## config.mk

```make
export PLATFORM = ihp-sg13g2
export DESIGN_NAME = load_store_unit
export DESIGN_NICKNAME = d
export VERILOG_FILES = /design/src/rtl/lsu_pkg.sv /design/src/rtl/lsu_lane_align.sv /design/src/rtl/load_store_unit.sv
export SDC_FILE = /design/constraint.sdc
export NUM_CORES = 1
export LEC_CHECK = 0
export BUFFER_PORTS_ARGS = -buffer_cell sg13g2_buf_2
export CAP_MARGIN = 0
export CORE_ASPECT_RATIO = 1.4
export CORE_MARGIN = 35
export CORE_UTILIZATION = 56
export DETAILED_ROUTE_END_ITERATION = 8
export HOLD_SLACK_MARGIN = 0.15
export PLACE_DENSITY_LB_ADDON = 0.05
export SLEW_MARGIN = 20
export SYNTH_ARGS = -nofsm -noshare
export SYNTH_HDL_FRONTEND = slang
export SYNTH_SLANG_ARGS = --single-unit
```

## constraint.sdc

```tcl
create_clock -name CLK -period 2.1 [get_ports CLK]
set_clock_uncertainty 0.2 [all_clocks]
set_input_delay 0.21 -clock CLK [delete_from_list [all_inputs] [get_ports CLK]]
set_output_delay 0.21 -clock CLK [all_outputs]
set_load 0.005 [all_outputs]
```

## src/rtl/lsu_pkg.sv

```systemverilog
// lsu_pkg: load/store opcodes, FSM states and opcode decode shared by the LSU files
package lsu_pkg;
  typedef enum logic [3:0] {LB, LBU, LH, LHU, LW, LWU, LD, SB, SH, SW, SD} lsu_op_t;
  typedef enum logic [1:0] {LSU_ST_IDLE, LSU_ST_WAIT, LSU_ST_RESP} lsu_state_t;
  typedef struct packed {
    logic       legal;
    logic       st;
    logic       sgn;
    logic [1:0] size;
  } op_info_t;
  // size is log2 of the access width in bytes; 64-bit-only ops are illegal on a 32-bit datapath
  function automatic op_info_t op_decode(input logic [3:0] op, input int data_w);
    op_info_t d;
    case (op)
      LB:      d = '{1'b1, 1'b0, 1'b1, 2'd0};
      LBU:     d = '{1'b1, 1'b0, 1'b0, 2'd0};
      LH:      d = '{1'b1, 1'b0, 1'b1, 2'd1};
      LHU:     d = '{1'b1, 1'b0, 1'b0, 2'd1};
      LW:      d = '{1'b1, 1'b0, 1'b1, 2'd2};
      LWU:     d = '{data_w == 64, 1'b0, 1'b0, 2'd2};
      LD:      d = '{data_w == 64, 1'b0, 1'b0, 2'd3};
      SB:      d = '{1'b1, 1'b1, 1'b0, 2'd0};
      SH:      d = '{1'b1, 1'b1, 1'b0, 2'd1};
      SW:      d = '{1'b1, 1'b1, 1'b0, 2'd2};
      SD:      d = '{data_w == 64, 1'b1, 1'b0, 2'd3};
      default: d = '0;
    endcase
    return d;
  endfunction
endpackage

```

## src/rtl/lsu_lane_align.sv

```systemverilog
// lsu_lane_align: big-endian store lane replication/byte enables and load extract/extend
module lsu_lane_align #(
  parameter int DATA_W = 32,
  parameter int NB = DATA_W / 8,
  parameter int K = $clog2(NB)
) (
  input  logic [1:0]        st_size,
  input  logic [K-1:0]      st_off,
  input  logic [DATA_W-1:0] st_data,
  output logic [NB-1:0]     st_we,
  output logic [DATA_W-1:0] st_wdata,
  input  logic [1:0]        ld_size,
  input  logic              ld_sgn,
  input  logic [K-1:0]      ld_off,
  input  logic [DATA_W-1:0] ld_rdata,
  output logic [DATA_W-1:0] ld_data
);
  logic [DATA_W-1:0] sh;
  logic signed [DATA_W-1:0] sx;
  logic [7:0] rs;
  // offset 0 is the MSB lane: shift the addressed lane to the top, then shift back down to extend
  always_comb begin
    st_wdata = st_size == 2'd0 ? {NB{st_data[7:0]}} :
               st_size == 2'd1 ? {(NB/2){st_data[15:0]}} :
               st_size == 2'd2 ? {(NB/4){st_data[31:0]}} : st_data;
    st_we = ({NB{1'b1}} << (NB - (1 << st_size))) >> st_off;
    sh = ld_rdata << {ld_off, 3'b000};
    rs = 8'(DATA_W - (8 << ld_size));
    sx = $signed(sh) >>> rs;
    ld_data = ld_sgn ? sx : sh >> rs;
  end
endmodule

```

## src/rtl/load_store_unit.sv

```systemverilog
// load_store_unit: memory-stage LSU with valid/ready, MEM_LAT read wait and lane alignment; LSU_MISALIGN_TRAP_EN traps misaligned accesses
module load_store_unit
  import lsu_pkg::*;
#(
  parameter int DATA_W = 32,
  parameter int ADDR_W = 32,
  parameter int MEM_LAT = 1,
  parameter int TAG_W = 5
) (
  input  logic                CLK,
  input  logic                reset,
  input  logic                req_valid,
  output logic                req_ready,
  input  logic [3:0]          req_op,
  input  logic [ADDR_W-1:0]   req_addr,
  input  logic [DATA_W-1:0]   req_wdata,
  input  logic [TAG_W-1:0]    req_tag,
  output logic                mem_en,
  output logic [DATA_W/8-1:0] mem_we,
  output logic [ADDR_W-1:0]   mem_addr,
  output logic [DATA_W-1:0]   mem_wdata,
  input  logic [DATA_W-1:0]   mem_rdata,
  output logic                rsp_valid,
  input  logic                rsp_ready,
  output logic [DATA_W-1:0]   rsp_data,
  output logic [TAG_W-1:0]    rsp_tag,
  output logic                busy,
  output logic                misalign,
  output logic [ADDR_W-1:0]   misalign_addr
);
  localparam int NB = DATA_W / 8;
  localparam int K = $clog2(NB);
  lsu_state_t state, state_nx;
  op_info_t dec;
  logic [2:0] cnt;
  logic [K-1:0] size_mask, off, ld_off;
  logic drop, hs, go, ld_go, done, ld_sgn;
  logic [1:0] ld_size;
  logic [TAG_W-1:0] ld_tag;
  logic [NB-1:0] st_we;
  logic [DATA_W-1:0] st_wdata, ld_data;
  assign dec = op_decode(req_op, DATA_W);
  assign size_mask = K'((4'd1 << dec.size) - 4'd1);
`ifdef LSU_MISALIGN_TRAP_EN
  assign off = req_addr[K-1:0];
  assign drop = |(off & size_mask);
  // report a misaligned request one cycle after it is accepted and remember its address
  always_ff @(posedge CLK)
    if (reset) begin
      misalign <= 1'b0;
      misalign_addr <= '0;
    end else begin
      misalign <= hs & drop;
      if (hs & drop) misalign_addr <= req_addr;
    end
`else
  assign off = req_addr[K-1:0] & ~size_mask;
  assign drop = 1'b0;
  assign misalign = 1'b0;
  assign misalign_addr = '0;
`endif
  assign req_ready = ~reset & (state == LSU_ST_IDLE | (state == LSU_ST_RESP & rsp_ready));
  assign hs = req_valid & req_ready;
  assign go = hs & dec.legal & ~drop;
  assign ld_go = go & ~dec.st;
  assign done = state == LSU_ST_WAIT & cnt == 3'(MEM_LAT);
  assign busy = state != LSU_ST_IDLE;
  lsu_lane_align #(.DATA_W(DATA_W)) u_align (
    .st_size (dec.size),
    .st_off  (off),
    .st_data (req_wdata),
    .st_we   (st_we),
    .st_wdata(st_wdata),
    .ld_size (ld_size),
    .ld_sgn  (ld_sgn),
    .ld_off  (ld_off),
    .ld_rdata(mem_rdata),
    .ld_data (ld_data)
  );
  // next state: a released response may chain straight into the next load
  always_comb begin
    state_nx = state == LSU_ST_IDLE ? (ld_go ? LSU_ST_WAIT : LSU_ST_IDLE) :
               state == LSU_ST_WAIT ? (done ? LSU_ST_RESP : LSU_ST_WAIT) :
               rsp_ready ? (ld_go ? LSU_ST_WAIT : LSU_ST_IDLE) : LSU_ST_RESP;
  end
  // state, latency counter, registered memory port and held response
  always_ff @(posedge CLK)
    if (reset) begin
      state <= LSU_ST_IDLE;
      cnt <= '0;
      mem_en <= 1'b0;
      mem_we <= '0;
      mem_addr <= '0;
      mem_wdata <= '0;
      rsp_valid <= 1'b0;
      rsp_data <= '0;
      rsp_tag <= '0;
      ld_size <= '0;
      ld_sgn <= 1'b0;
      ld_off <= '0;
      ld_tag <= '0;
    end else begin
      state <= state_nx;
      cnt <= state == LSU_ST_WAIT & ~done ? cnt + 3'd1 : 3'd0;
      mem_en <= go;
      mem_we <= go & dec.st ? st_we : '0;
      if (go) begin
        mem_addr <= {req_addr[ADDR_W-1:K], {K{1'b0}}};
        mem_wdata <= dec.st ? st_wdata : '0;
      end
      if (ld_go) begin
        ld_size <= dec.size;
        ld_sgn <= dec.sgn;
        ld_off <= off;
        ld_tag <= req_tag;
      end
      if (done) begin
        rsp_valid <= 1'b1;
        rsp_data <= ld_data;
        rsp_tag <= ld_tag;
      end else if (state == LSU_ST_RESP & rsp_ready) rsp_valid <= 1'b0;
    end
endmodule
```

==> summary.md, run 1 <==
| Metric | Value |
|---|---|
| Status | complete, but fails checks |
| Failing checks | max-fanout violations, negative setup slack |
| GPL Wtd Cong | between 0.5 and 0.6 |
| P per Cell Area | around 360 mW/mm2 |
| Worst skew pair latency | approximately 370 ps |
| Wire per inst | slightly above 40 um |
| Die H | 244 um |
| CP Capture Type | flop |
| Die width | 195 um |
| Flop2flop setup slack | -80 ps |
| Post-synthesis average cell area | ~16 um2 |
| Grt total ovfl | 0 |
| DP Worst Slack | 358 ps |
| VDD IR-drop max | 6.46 mV |
| Buffer depth of the longest clock path | 3 |
| Vias | approximately 9,300 |
| Root Buffer | buf_8 |
| Ratio of cells with drive above 1 in the final layout | 0.237 |
| Vias in the first global route | around 8,400 |
| Crit path from | rsp_ready |
| R2R Path Start | state[0] |
| Fmax | 442 MHz |
| Sink Count | 120 |
| First DRT Iteration DRCs | 1,218 |
| Final Cycle Share | 1.08 |
| Worst-path clk slew | roughly 30 ps |
| Crit path kind | input pin to flop |
| H-tree levels | 5 |
| Synth top area share | 0.483 |
| Largest net degree at the start of global routing | 17 |
| TritonCTS clock tree | done |
| Synth-to-Final Area Change | 64.2% |
| Synth Cell Area | roughly 0.012 mm2 |
| Max-fanout violation count | 1 |
| First-pass GRT wire length | a little over 70,000 um |
| Core Footprint | 0.0211 mm2 |
| Top area cells in the synthesized netlist | dfrbpq_1 (48%), a21oi_1 (5.8%), mux2_1 (5.5%) |
| Post-route ant nets | 0 |
| Total track usage | 0.136 |
| R2R cell count | 9 |
| Inserted Diodes | 0 |
| Commonest non-fill, non-tap cell in the layout | buf_2 |
| Hold Crit Class | flop to flop |
| Final setup margin | -163 ps |
| Req. time, crit path | ~2100 ps |
| Initial Util | 0.576 |
| N_taps | 0 |
| Startpoint Class | input pin |
| Seq cells post-synth | 120 |
| Number of library cell types mapped by synthesis | 35 |
| Most frequent cells in the layout | buf_2 (235), dlygate4sd3_1 (218), tiehi (120), dfrbpq_1 (118), nand2_1 (90) |
| Syn Inst Count | 754 |
| Fin. Hold Viols | 0 |
| Main synth FF type | dfrbpq_1 |
| Setup violators final | 31 |
| DR DRC count | 0 |
| Worst-path fanout max | 4 |
| DR pass1 iterations | 5 |
| Leak | between 0.3 and 0.4 uW |
| Slew Limit Fails | 0 |
| Max-cap violation count | 0 |
| Least-Margin Pin Slew | ~450 ps |
| Fillers | between 400 and 500 |
| WP data arrival | ~2300 ps |
| Detailed Place HPWL | around 28,000 um |
| Initial antenna violation count | 0 |
| R2r endpoint | ld_off[1] |
| Number of port buffers | between 200 and 250 |
| TritonCTS Buffers | 49 |
| Number of vias per cell | between 6 and 7 |
| Nets | approximately 1,500 |
| IO Pins | about 250 |
| Syn. warnings | 1 |
| Fin Setup TNS | -948 ps |
| Row count | 45 |
| Area leader, netlist | dfrbpq_1 |
| CP endpoint | ld_off[1] |
| Post-Route WL | 57,100 um |
| Minimum clock period | 2260 ps |
| Max transition margin | 0.822 |
| Die area | about 0.048 mm2 |
| Sequential share of the synthesized area | 0.483 |
==> per-layer routing <==
metal   global-route usage  vias up  wire length, um
Metal4              0.0356       67            10700
Metal5                   0        -              276
Metal1                   -     3721                -
Metal2               0.354     4466            25100
Metal3               0.179     1093            21100
==> per-stage QoR <==
stage	hold slack (ps)	utilization	total power, uW	std cells	cell area, um2
2_1_floorplan	55.4	-	3490	907	13300
3_3_place_gp	74.2	0.693	3640	1092	14600
3_5_place_dp	77.9	0.693	3640	1092	14600
4_1_cts	153	0.936	6960	1369	19800
5_1_grt	201	0.946	7380	1384	20000
6_report	189	0.946	7250	1384	20000
==> worst max-delay path, stage by stage <==
cell	delay, ps
buf_2	50
dlygate4sd3_1	400
nand2b_2	130
nand3_1	160
buf_2	130
buf_1	60
dlygate4sd3_1	370
nor4_1	160
dlygate4sd3_1	450
a21oi_1	70
nor2_1	110
==> what timing repair did <==
action | in CTS | in global routing
gates resized for setup | 0 | 36
endpoints found under the hold margin | 120 | 2
setup buffers | 0 | 16
hold buffers | 220 | 1
setup endpoints to repair | 0 | 65
==> how the worst min path moves through the flow <==
stage                               to    startpoint  depth (start not counted)
final                     mem_wdata[9]  mem_wdata[9]                          3
after global routing      mem_wdata[9]  mem_wdata[9]                          3
after CTS                 mem_wdata[8]  mem_wdata[8]                          3
after detailed placement        cnt[0]        cnt[0]                          1
after floorplan                 cnt[0]        cnt[0]                          1
after global placement          cnt[0]        cnt[0]                          1
==> final cells by class <==
class                           instances  area, um2  area share
Tie cell                              155       1120      0.0563
Inverter                               39        221      0.0111
Timing Repair Buffer                  517       6240       0.312
Clock inverter                          8       43.5     0.00218
Sequential cell                       120       5880       0.294
Clock buffer                           49       1500      0.0752
Multi-Input combinational cell        496       4980       0.249
==> cells by family after synthesis <==
logic type,Yosys count,share of synthesized area
xor gates and xnor gates,2,0.00238
and+or+nand+nor,265,0.187
buffers and inverters,136,0.108
AOI/OAI and AO/OA,191,0.160
other,2,0.00119
DFF,120,0.483
muxes,38,0.0583
==> power by group <==
group          total (uW)  switching (uW)  internal [uW]
clock                3320            1050           2270
combinational         741             379            362
sequential           3200            28.5           3170
==> Yosys cell counts, drive strengths merged, types with 15 or more instances <==
master	count
nor2b	15
nand2	93
a21oi	88
nor2	56
o21ai	60
inv	39
buf	97
dfrbpq	120
a221oi	17
a22oi	17
nor3	33
nand2b	25
mux2	37
==> state kept, by name, summed over array words and instances, names as in the netlist <==
name	cells
mem_en	1
cnt	3
rsp_tag	5
state	2
mem_addr	30
mem_we	4
ld_off	2
rsp_data	32
rsp_valid	1
ld_sgn	1
ld_tag	5
mem_wdata	32
ld_size	2
Note: power is estimated with default switching activity, not from simulation.
==> run 2, diff against run 1 <==
ABC_AREA = 1   (was default)
==> run 2 against run 1 <==
Net effect: area after synthesis is essentially flat; register-to-register slack lost 40 ps; sequential power is essentially flat; the run still ends with max-fanout violations, negative setup slack unresolved; via count grew 14%; sequential share of layout area shrank 0.49 points; cell count grew 9.9%; hold slack lost 35 ps; first-iteration DRC count grew 26%; sequential cell count is the same; power grew 3.4%; non-clock buffer count grew 9.
==> summary.md, run 2 <==
| Metric | Value |
|---|---|
| Fin cells | 1,521 (was 1,384) |
| Worst-path clk slew | 30 ps (about the same) |
| Total track usage | 0.145 (was 0.136) |
| First DRT Iteration DRCs | 1,531 (was 1,218) |
| Largest stage delay, worst path | 440 ps (was 450 ps) |
| Sequential share of the synthesized area | 0.483 (about the same) |
| Initial antenna violation count | 0 (unchanged) |
| Metal4 routed WL | 14,400 um (was 10,700 um) |
| Vias | 10,600 (was 9,347) |
| WP buf/inv | 7 (was 6) |
| Hold Crit Class | flop to flop (unchanged) |
| WL Metal2 | 25,700 um (was 25,100 um) |
| Row count | 45 (unchanged) |
| Detailed Place HPWL | 28,600 um (was 27,800 um) |
| Synth Cell Area | 0.0122 mm2 (about the same) |
| Nets | 1,624 (was 1,487) |
| Reg area | 0.00588 mm2 (about the same) |
| Max transition margin | 0.767 (was 0.822) |
| Initial Util | 0.576 (about the same) |
| Req. time, crit path | 2150 ps (was 2130 ps) |
| Grt total ovfl | 0 (unchanged) |
| Max-fanout violation count | 1 (unchanged) |
| Fin. Hold Viols | 0 (unchanged) |
| Wire per inst | 41.8 um (was 41.3 um) |
| Final Util | 0.961 (was 0.946) |
| Setup violators final | 44 (was 31) |
| H-tree levels | 5 (unchanged) |
| Seq cells post-synth | 120 (unchanged) |
| DR pass1 iterations | 5 (unchanged) |
| Post-synthesis average cell area | 13.8 um2 (was 16.2 um2) |
| Number of library cell types mapped by synthesis | 27 (was 35) |
| Fmax | 444 MHz (was 442 MHz) |
| Crit path kind | input pin to flop (unchanged) |
| Top area cells in the synthesized netlist | dfrbpq_1 (48%), a21oi_1 (9.9%), nand2_1 (9.8%) (was dfrbpq_1 (48%), a21oi_1 (5.8%), mux2_1 (5.5%)) |
| VDD IR-drop max | 9.15 mV (was 6.46 mV) |
| Core Footprint | 0.0211 mm2 (unchanged) |
| CP Cell Sequence | dlygate4sd3_1 -> buf_2 -> inv_1 -> a21oi_1 -> nand2_1 -> nor2_1 -> nand2_2 -> buf_4 -> buf_2 -> buf_1 -> o21ai_1 -> a21oi_1 -> dlygate4sd3_1 (was buf_2 -> dlygate4sd3_1 -> nand2b_2 -> nand3_1 -> buf_2 -> buf_1 -> dlygate4sd3_1 -> nor4_1 -> dlygate4sd3_1 -> a21oi_1 -> nor2_1) |
| Root Buffer | buf_8 (unchanged) |
| Post-Route WL | 63,600 um (was 57,100 um) |
| Worst-path fanout max | 8 (was 4) |
| Worst skew pair latency | 370 ps (about the same) |
| Biggest regs | mem_wdata x32, rsp_data x32, mem_addr x30 (unchanged) |
| Syn. warnings | 1 (unchanged) |
| Synth-to-Final Area Change | 66.9% (was 64.2%) |
| IO Pins | 251 (unchanged) |
| Failing checks | max-fanout violations, negative setup slack (unchanged) |
| Final Cycle Share | 1.07 (was 1.08) |
| Status | complete, but fails checks (unchanged) |
| First-pass GRT wire length | 76,500 um (was 71,000 um) |
| Buffer depth of the longest clock path | 3 (unchanged) |
| Ratio of cells with drive above 1 in the final layout | 0.210 (was 0.237) |
| Slew Limit Fails | 0 (unchanged) |
| Sink Count | 120 (unchanged) |
| Delay-heaviest family, CP | buffers and inverters (unchanged) |
| N_taps | 0 (unchanged) |
| P per Cell Area | 369 mW/mm2 (was 363 mW/mm2) |
| Inserted Diodes | 0 (unchanged) |
| Die area | 0.0476 mm2 (about the same) |
| Unrepaired setup endpoints after global routing | true |
| Post-route ant nets | 0 (unchanged) |
| DR DRC count | 0 (unchanged) |
| Fillers | 308 (was 413) |
| GPL Wtd Cong | 0.611 (was 0.597) |
| Dpl cells | 1,225 (was 1,092) |
| WL Metal3 | 23,300 um (was 21,100 um) |
| Die width | 195 um (about the same) |
| Vias in the first global route | 9,163 (was 8,370) |
| Most common library cells after synthesis | nand2_1 (165), a21oi_1 (133), dfrbpq_1 (120) (was dfrbpq_1 (120), nand2_1 (91), a21oi_1 (78)) |
| Max-cap violation count | 0 (unchanged) |
| Multi-input gate area | 0.00483 mm2 (was 0.00498 mm2) |
| Minimum clock period | 2250 ps (was 2260 ps) |
| Largest net degree at the start of global routing | 17 (unchanged) |
| Startpoint Class | input pin (unchanged) |
| TritonCTS clock tree | done (unchanged) |
| Most frequent cells in the layout | buf_2 (239), dlygate4sd3_1 (226), nand2_1 (162), a21oi_1 (132), tiehi (120) (was buf_2 (235), dlygate4sd3_1 (218), tiehi (120), dfrbpq_1 (118), nand2_1 (90)) |
| Least-Margin Pin Slew | 583 ps (was 446 ps) |
| Highest-delay cell along the critical path | dlygate4sd3_1 (unchanged) |
| Number of port buffers | 215 (unchanged) |
| TritonCTS Buffers | 49 (unchanged) |
| Die H | 244 um (about the same) |
| Commonest non-fill, non-tap cell in the layout | buf_2 (unchanged) |
| Number of vias per cell | 7.00 (was 6.75) |
| CP Capture Type | flop (unchanged) |
| Synth top area share | 0.483 (about the same) |
| Syn Inst Count | 880 (was 754) |
| Area leader, netlist | dfrbpq_1 (unchanged) |
| Final setup margin | -155 ps (was -163 ps) |
| Leak | 0.326 uW (was 0.324 uW) |
| Main synth FF type | dfrbpq_1 (unchanged) |
| Count leader, synth | nand2_1 (was dfrbpq_1) |
| WP data arrival | 2300 ps (was 2290 ps) |
| Final Power | 7500 uW (was 7250 uW) |
run 2: cell types whose count changed after synthesis, sizes merged, moves of 17 or more:
| cell | previous run | this run |
|---|---|---|
| a21oi | 88 | 133 |
| a221oi | 17 | 0 |
| inv | 39 | 99 |
| mux2 | 37 | 0 |
| nand2 | 93 | 168 |
| nand3 | 14 | 43 |
| nor3 | 33 | 13 |
| o21ai | 60 | 114 |
run 2: layout make-up:
class	instances	share of cell area
clock buffer	49	0.0740
tie	155	0.0553
inverter	99	0.0275
sequential	120	0.289
clock inverter	8	0.00214
multi-input combinational	564	0.238
timing repair buffer	526	0.314
run 2: repair_timing:
item / CTS / global route
endpoints found under the hold margin: 118 / 0
setup buffers: 0 / 13
resized for setup: 0 / 47
endpoints found under the setup margin: 0 / 64
hold buffers: 226 / 0
run 2: stage by stage:
step / instance area, um2 / hold WS [ps] / setup slack, ps / setup TNS (ps)
floorplan: 13300 / 57.9 / 789 / 0
global placement: 14800 / 73.8 / 364 / 0
detailed placement: 14800 / 77.2 / 285 / 0
CTS: 20100 / 150 / 7.61 / 0
global route: 20300 / 180 / -234 / -4680
finish: 20300 / 154 / -155 / -2370
run 2: report_power, final:
group	internal (uW)	total, uW	switching, uW
clock	2270	3360	1090
combinational	402	916	514
sequential	3180	3220	36.2
total	5850	7500	1650
run 2: final timing paths:
| kind | startpoint | endpoint | slack, ps | cells after the start |
|---|---|---|---|---|
| worst max-delay path | rsp_ready | mem_addr[25] | -150 | 13 |
| worst min-delay path | ld_tag[0] | ld_tag[0] | 150 | 2 |
| worst max register to register | ld_size[1] | rsp_data[8] | -120 | 6 |
| worst min register to register | ld_tag[0] | ld_tag[0] | 150 | 2 |
run 2: kinds of logic after synthesis:
| kind of cell | share of synthesized area |
|---|---|
| flip-flops | 0.483 |
| AND/OR/NAND/NOR | 0.195 |
| XOR/XNOR | 0.00358 |
| other | 0.00119 |
| buffers and inverters | 0.122 |
| AO/OA/AOI/OAI | 0.196 |
run 2: tightest hold or removal path, delay by kind of cell, from the launching register on:
family | cells | cell delay, ps
DFF | 1 | 180
AOI/OAI and AO/OA | 2 | 140
run 2: layer usage:
metal	up-vias	part of all wire	track usage
Metal1	4050	-	-
Metal2	4983	0.40	0.371
Metal5	-	0.0047	0
Metal3	1538	0.37	0.196
Metal4	75	0.23	0.0402
==> run 3, diff against run 2 <==
CTS_CLUSTER_SIZE = 8   (was default)
SKIP_CTS_REPAIR_TIMING = 1   (was default)
==> run 3 against run 2 <==
Net effect: the run still ends with max-fanout violations, negative setup slack unresolved; sequential cell count did not move; hold slack got worse by 24 ps; cell count shrank 3.8%; die area stayed put; combinational power down 17%; wire length fell by 25%; critical path depth fell by 1; sequential power about the same; sequential share of layout area is 1.5 points higher; power fell by 3.6%; design area shrank 4.9%; clock power shrank 3%.
==> summary.md, run 3 (synthesis gave the netlist of run 2 again) <==
| Metric | Value |
|---|---|
| Max-cap violation count | 0 (unchanged) |
| DP Worst Slack | 285 ps (unchanged) |
| Synth-to-Final Area Change | 58.8% (was 66.9%) |
| Final Cycle Share | 1.06 (was 1.07) |
| Worst skew pair latency | 360 ps (was 370 ps) |
| Total internal power | 5810 uW (was 5850 uW) |
| R2r endpoint | mem_wdata[5] (was rsp_data[8]) |
| Inserted Diodes | 0 (unchanged) |
| Least-Margin Pin Slew | 524 ps (was 583 ps) |
| Number of vias per cell | 6.08 (was 7.00) |
| DR pass1 iterations | 5 (unchanged) |
| Die area | 0.0476 mm2 (unchanged) |
| Worst-path fanout max | 8 (unchanged) |
| Fmax | 450 MHz (was 444 MHz) |
| Vias in the first global route | 6,824 (was 9,163) |
| Buffer depth of the longest clock path | 3 (unchanged) |
| R2R Path Start | state[1] (was ld_size[1]) |
| Failing checks | max-fanout violations, negative setup slack (unchanged) |
| Fillers | 557 (was 308) |
| Nets | 1,566 (was 1,624) |
| Total track usage | 0.0951 (was 0.145) |
| Sequential share of power | 0.444 (was 0.429) |
| TritonCTS Buffers | 49 (unchanged) |
| Initial antenna violation count | 0 (unchanged) |
| Biggest regs | mem_wdata x32, rsp_data x32, mem_addr x30 (unchanged) |
| Post-Route WL | 47,400 um (was 63,600 um) |
| Post-route ant nets | 0 (unchanged) |
| R2R cell count | 9 (was 6) |
| Die width | 195 um (unchanged) |
| Flop2flop setup slack | -30 ps (was -120 ps) |
| Worst hold slack | 129 ps (was 154 ps) |
| Final setup margin | -121 ps (was -155 ps) |
| Startpoint Class | input pin (unchanged) |
| TritonCTS clock tree | done (unchanged) |
| P per Cell Area | 374 mW/mm2 (was 369 mW/mm2) |
| Crit path from | rsp_ready (unchanged) |
| Wire per inst | 32.4 um (was 41.8 um) |
| Max-fanout violation count | 1 (unchanged) |
| Hold Startpoint | mem_wdata[0] (was ld_tag[0]) |
| Req. time, crit path | 2130 ps (was 2150 ps) |
| H-tree levels | 5 (unchanged) |
| Switching Fraction | 0.196 (was 0.219) |
| Final Power | 7230 uW (was 7500 uW) |
| Sink Count | 120 (unchanged) |
| Worst Hold End | mem_wdata[0] (was ld_tag[0]) |
| Status | complete, but fails checks (unchanged) |
| First-pass GRT wire length | 50,300 um (was 76,500 um) |
| Hold Crit Depth | 2 (unchanged) |
| Commonest non-fill, non-tap cell in the layout | buf_2 (unchanged) |
| Max transition margin | 0.791 (was 0.767) |
| VDD IR-drop max | 7.50 mV (was 9.15 mV) |
| CP Capture Type | flop (unchanged) |
| Ratio of cells with drive above 1 in the final layout | 0.191 (was 0.210) |
| Leak | 0.328 uW (was 0.326 uW) |
| Fin. Hold Viols | 0 (unchanged) |
| Slew Limit Fails | 0 (unchanged) |
| Number of port buffers | 215 (unchanged) |
| Vias | 8,898 (was 10,600) |
| Most frequent cells in the layout | buf_2 (217), dlygate4sd3_1 (181), nand2_1 (165), a21oi_1 (133) (was buf_2 (239), dlygate4sd3_1 (226), nand2_1 (162), a21oi_1 (132), tiehi (120)) |
| IO Pins | 251 (unchanged) |
| Grt total ovfl | 0 (unchanged) |
| N_taps | 0 (unchanged) |
| Initial Util | 0.576 (unchanged) |
| Row count | 45 (unchanged) |
| Core Footprint | 0.0211 mm2 (unchanged) |
| Crit path kind | input pin to flop (unchanged) |
| Switching pwr | 1420 uW (was 1650 uW) |
| WP data arrival | 2250 ps (was 2300 ps) |
| Largest net degree at the start of global routing | 17 (unchanged) |
| GPL Wtd Cong | 0.611 (unchanged) |
| Worst-path clk slew | 30 ps (about the same) |
| Comb pwr share | 0.106 (was 0.122) |
| Setup violators final | 17 (was 44) |
| Detailed Place HPWL | 28,600 um (unchanged) |
| Die H | 244 um (unchanged) |
| DR DRC count | 0 (unchanged) |
| Minimum clock period | 2220 ps (was 2250 ps) |
| Clk pwr share | 0.450 (was 0.449) |
| First DRT Iteration DRCs | 998 (was 1,531) |
| Root Buffer | buf_8 (unchanged) |
| Hold Crit Class | flop to flop (unchanged) |
run 3: power by group through the flow:
stage,registers [uW],logic [uW],clock network [uW]
global route,3210,826,3360
detailed placement,3230,487,0
finish,3210,764,3250
CTS,3210,491,3180
floorplan,3230,306,0
global placement,3230,481,0
run 3: worst max-delay path by stage:
stage                     to  slack (ps)  cells past startpoint
3_5_place_dp    mem_addr[14]         290                     10
3_3_place_gp    mem_addr[12]         360                     10
6_report        mem_wdata[5]        -120                     12
5_1_grt         mem_wdata[4]        -190                     12
2_1_floorplan  mem_wdata[16]         790                     10
4_1_cts          mem_addr[5]         380                     10
run 3: final cells by class:
type                            instances  area, um2  area share
Timing Repair Buffer                  468       5430       0.281
Tie cell                              155       1120      0.0582
Sequential cell                       120       5880       0.304
Clock inverter                          8       43.5     0.00225
Inverter                               99        559      0.0289
Multi-Input combinational cell        564       4800       0.248
Clock buffer                           49       1500      0.0778
run 3: per-layer routing:
layer,global-route usage,wire length [um]
Metal5,0,12
Metal4,0.00435,5570
Metal3,0.152,19100
Metal2,0.234,22800
run 3: critical path, stage by stage:
cell and delay, ps:
dlygate4sd3_1 350, buf_2 80, inv_1 40, a21oi_1 90
nand2_1 70, nor2_1 70, nand2_1 170, nor2_1 330
buf_1 270, a22oi_1 100, dlygate4sd3_1 410, nor2_1 70
run 3: metrics by stage:
| step | instance area, um2 | cells | utilization | TNS [ps] |
|---|---|---|---|---|
| floorplan | 13300 | 1033 | - | 0 |
| global placement | 14800 | 1225 | 0.702 | 0 |
| detailed placement | 14800 | 1225 | 0.702 | 0 |
| CTS | 16400 | 1282 | 0.775 | 0 |
| global route | 19300 | 1463 | 0.915 | -2590 |
| finish | 19300 | 1463 | 0.915 | -1160 |
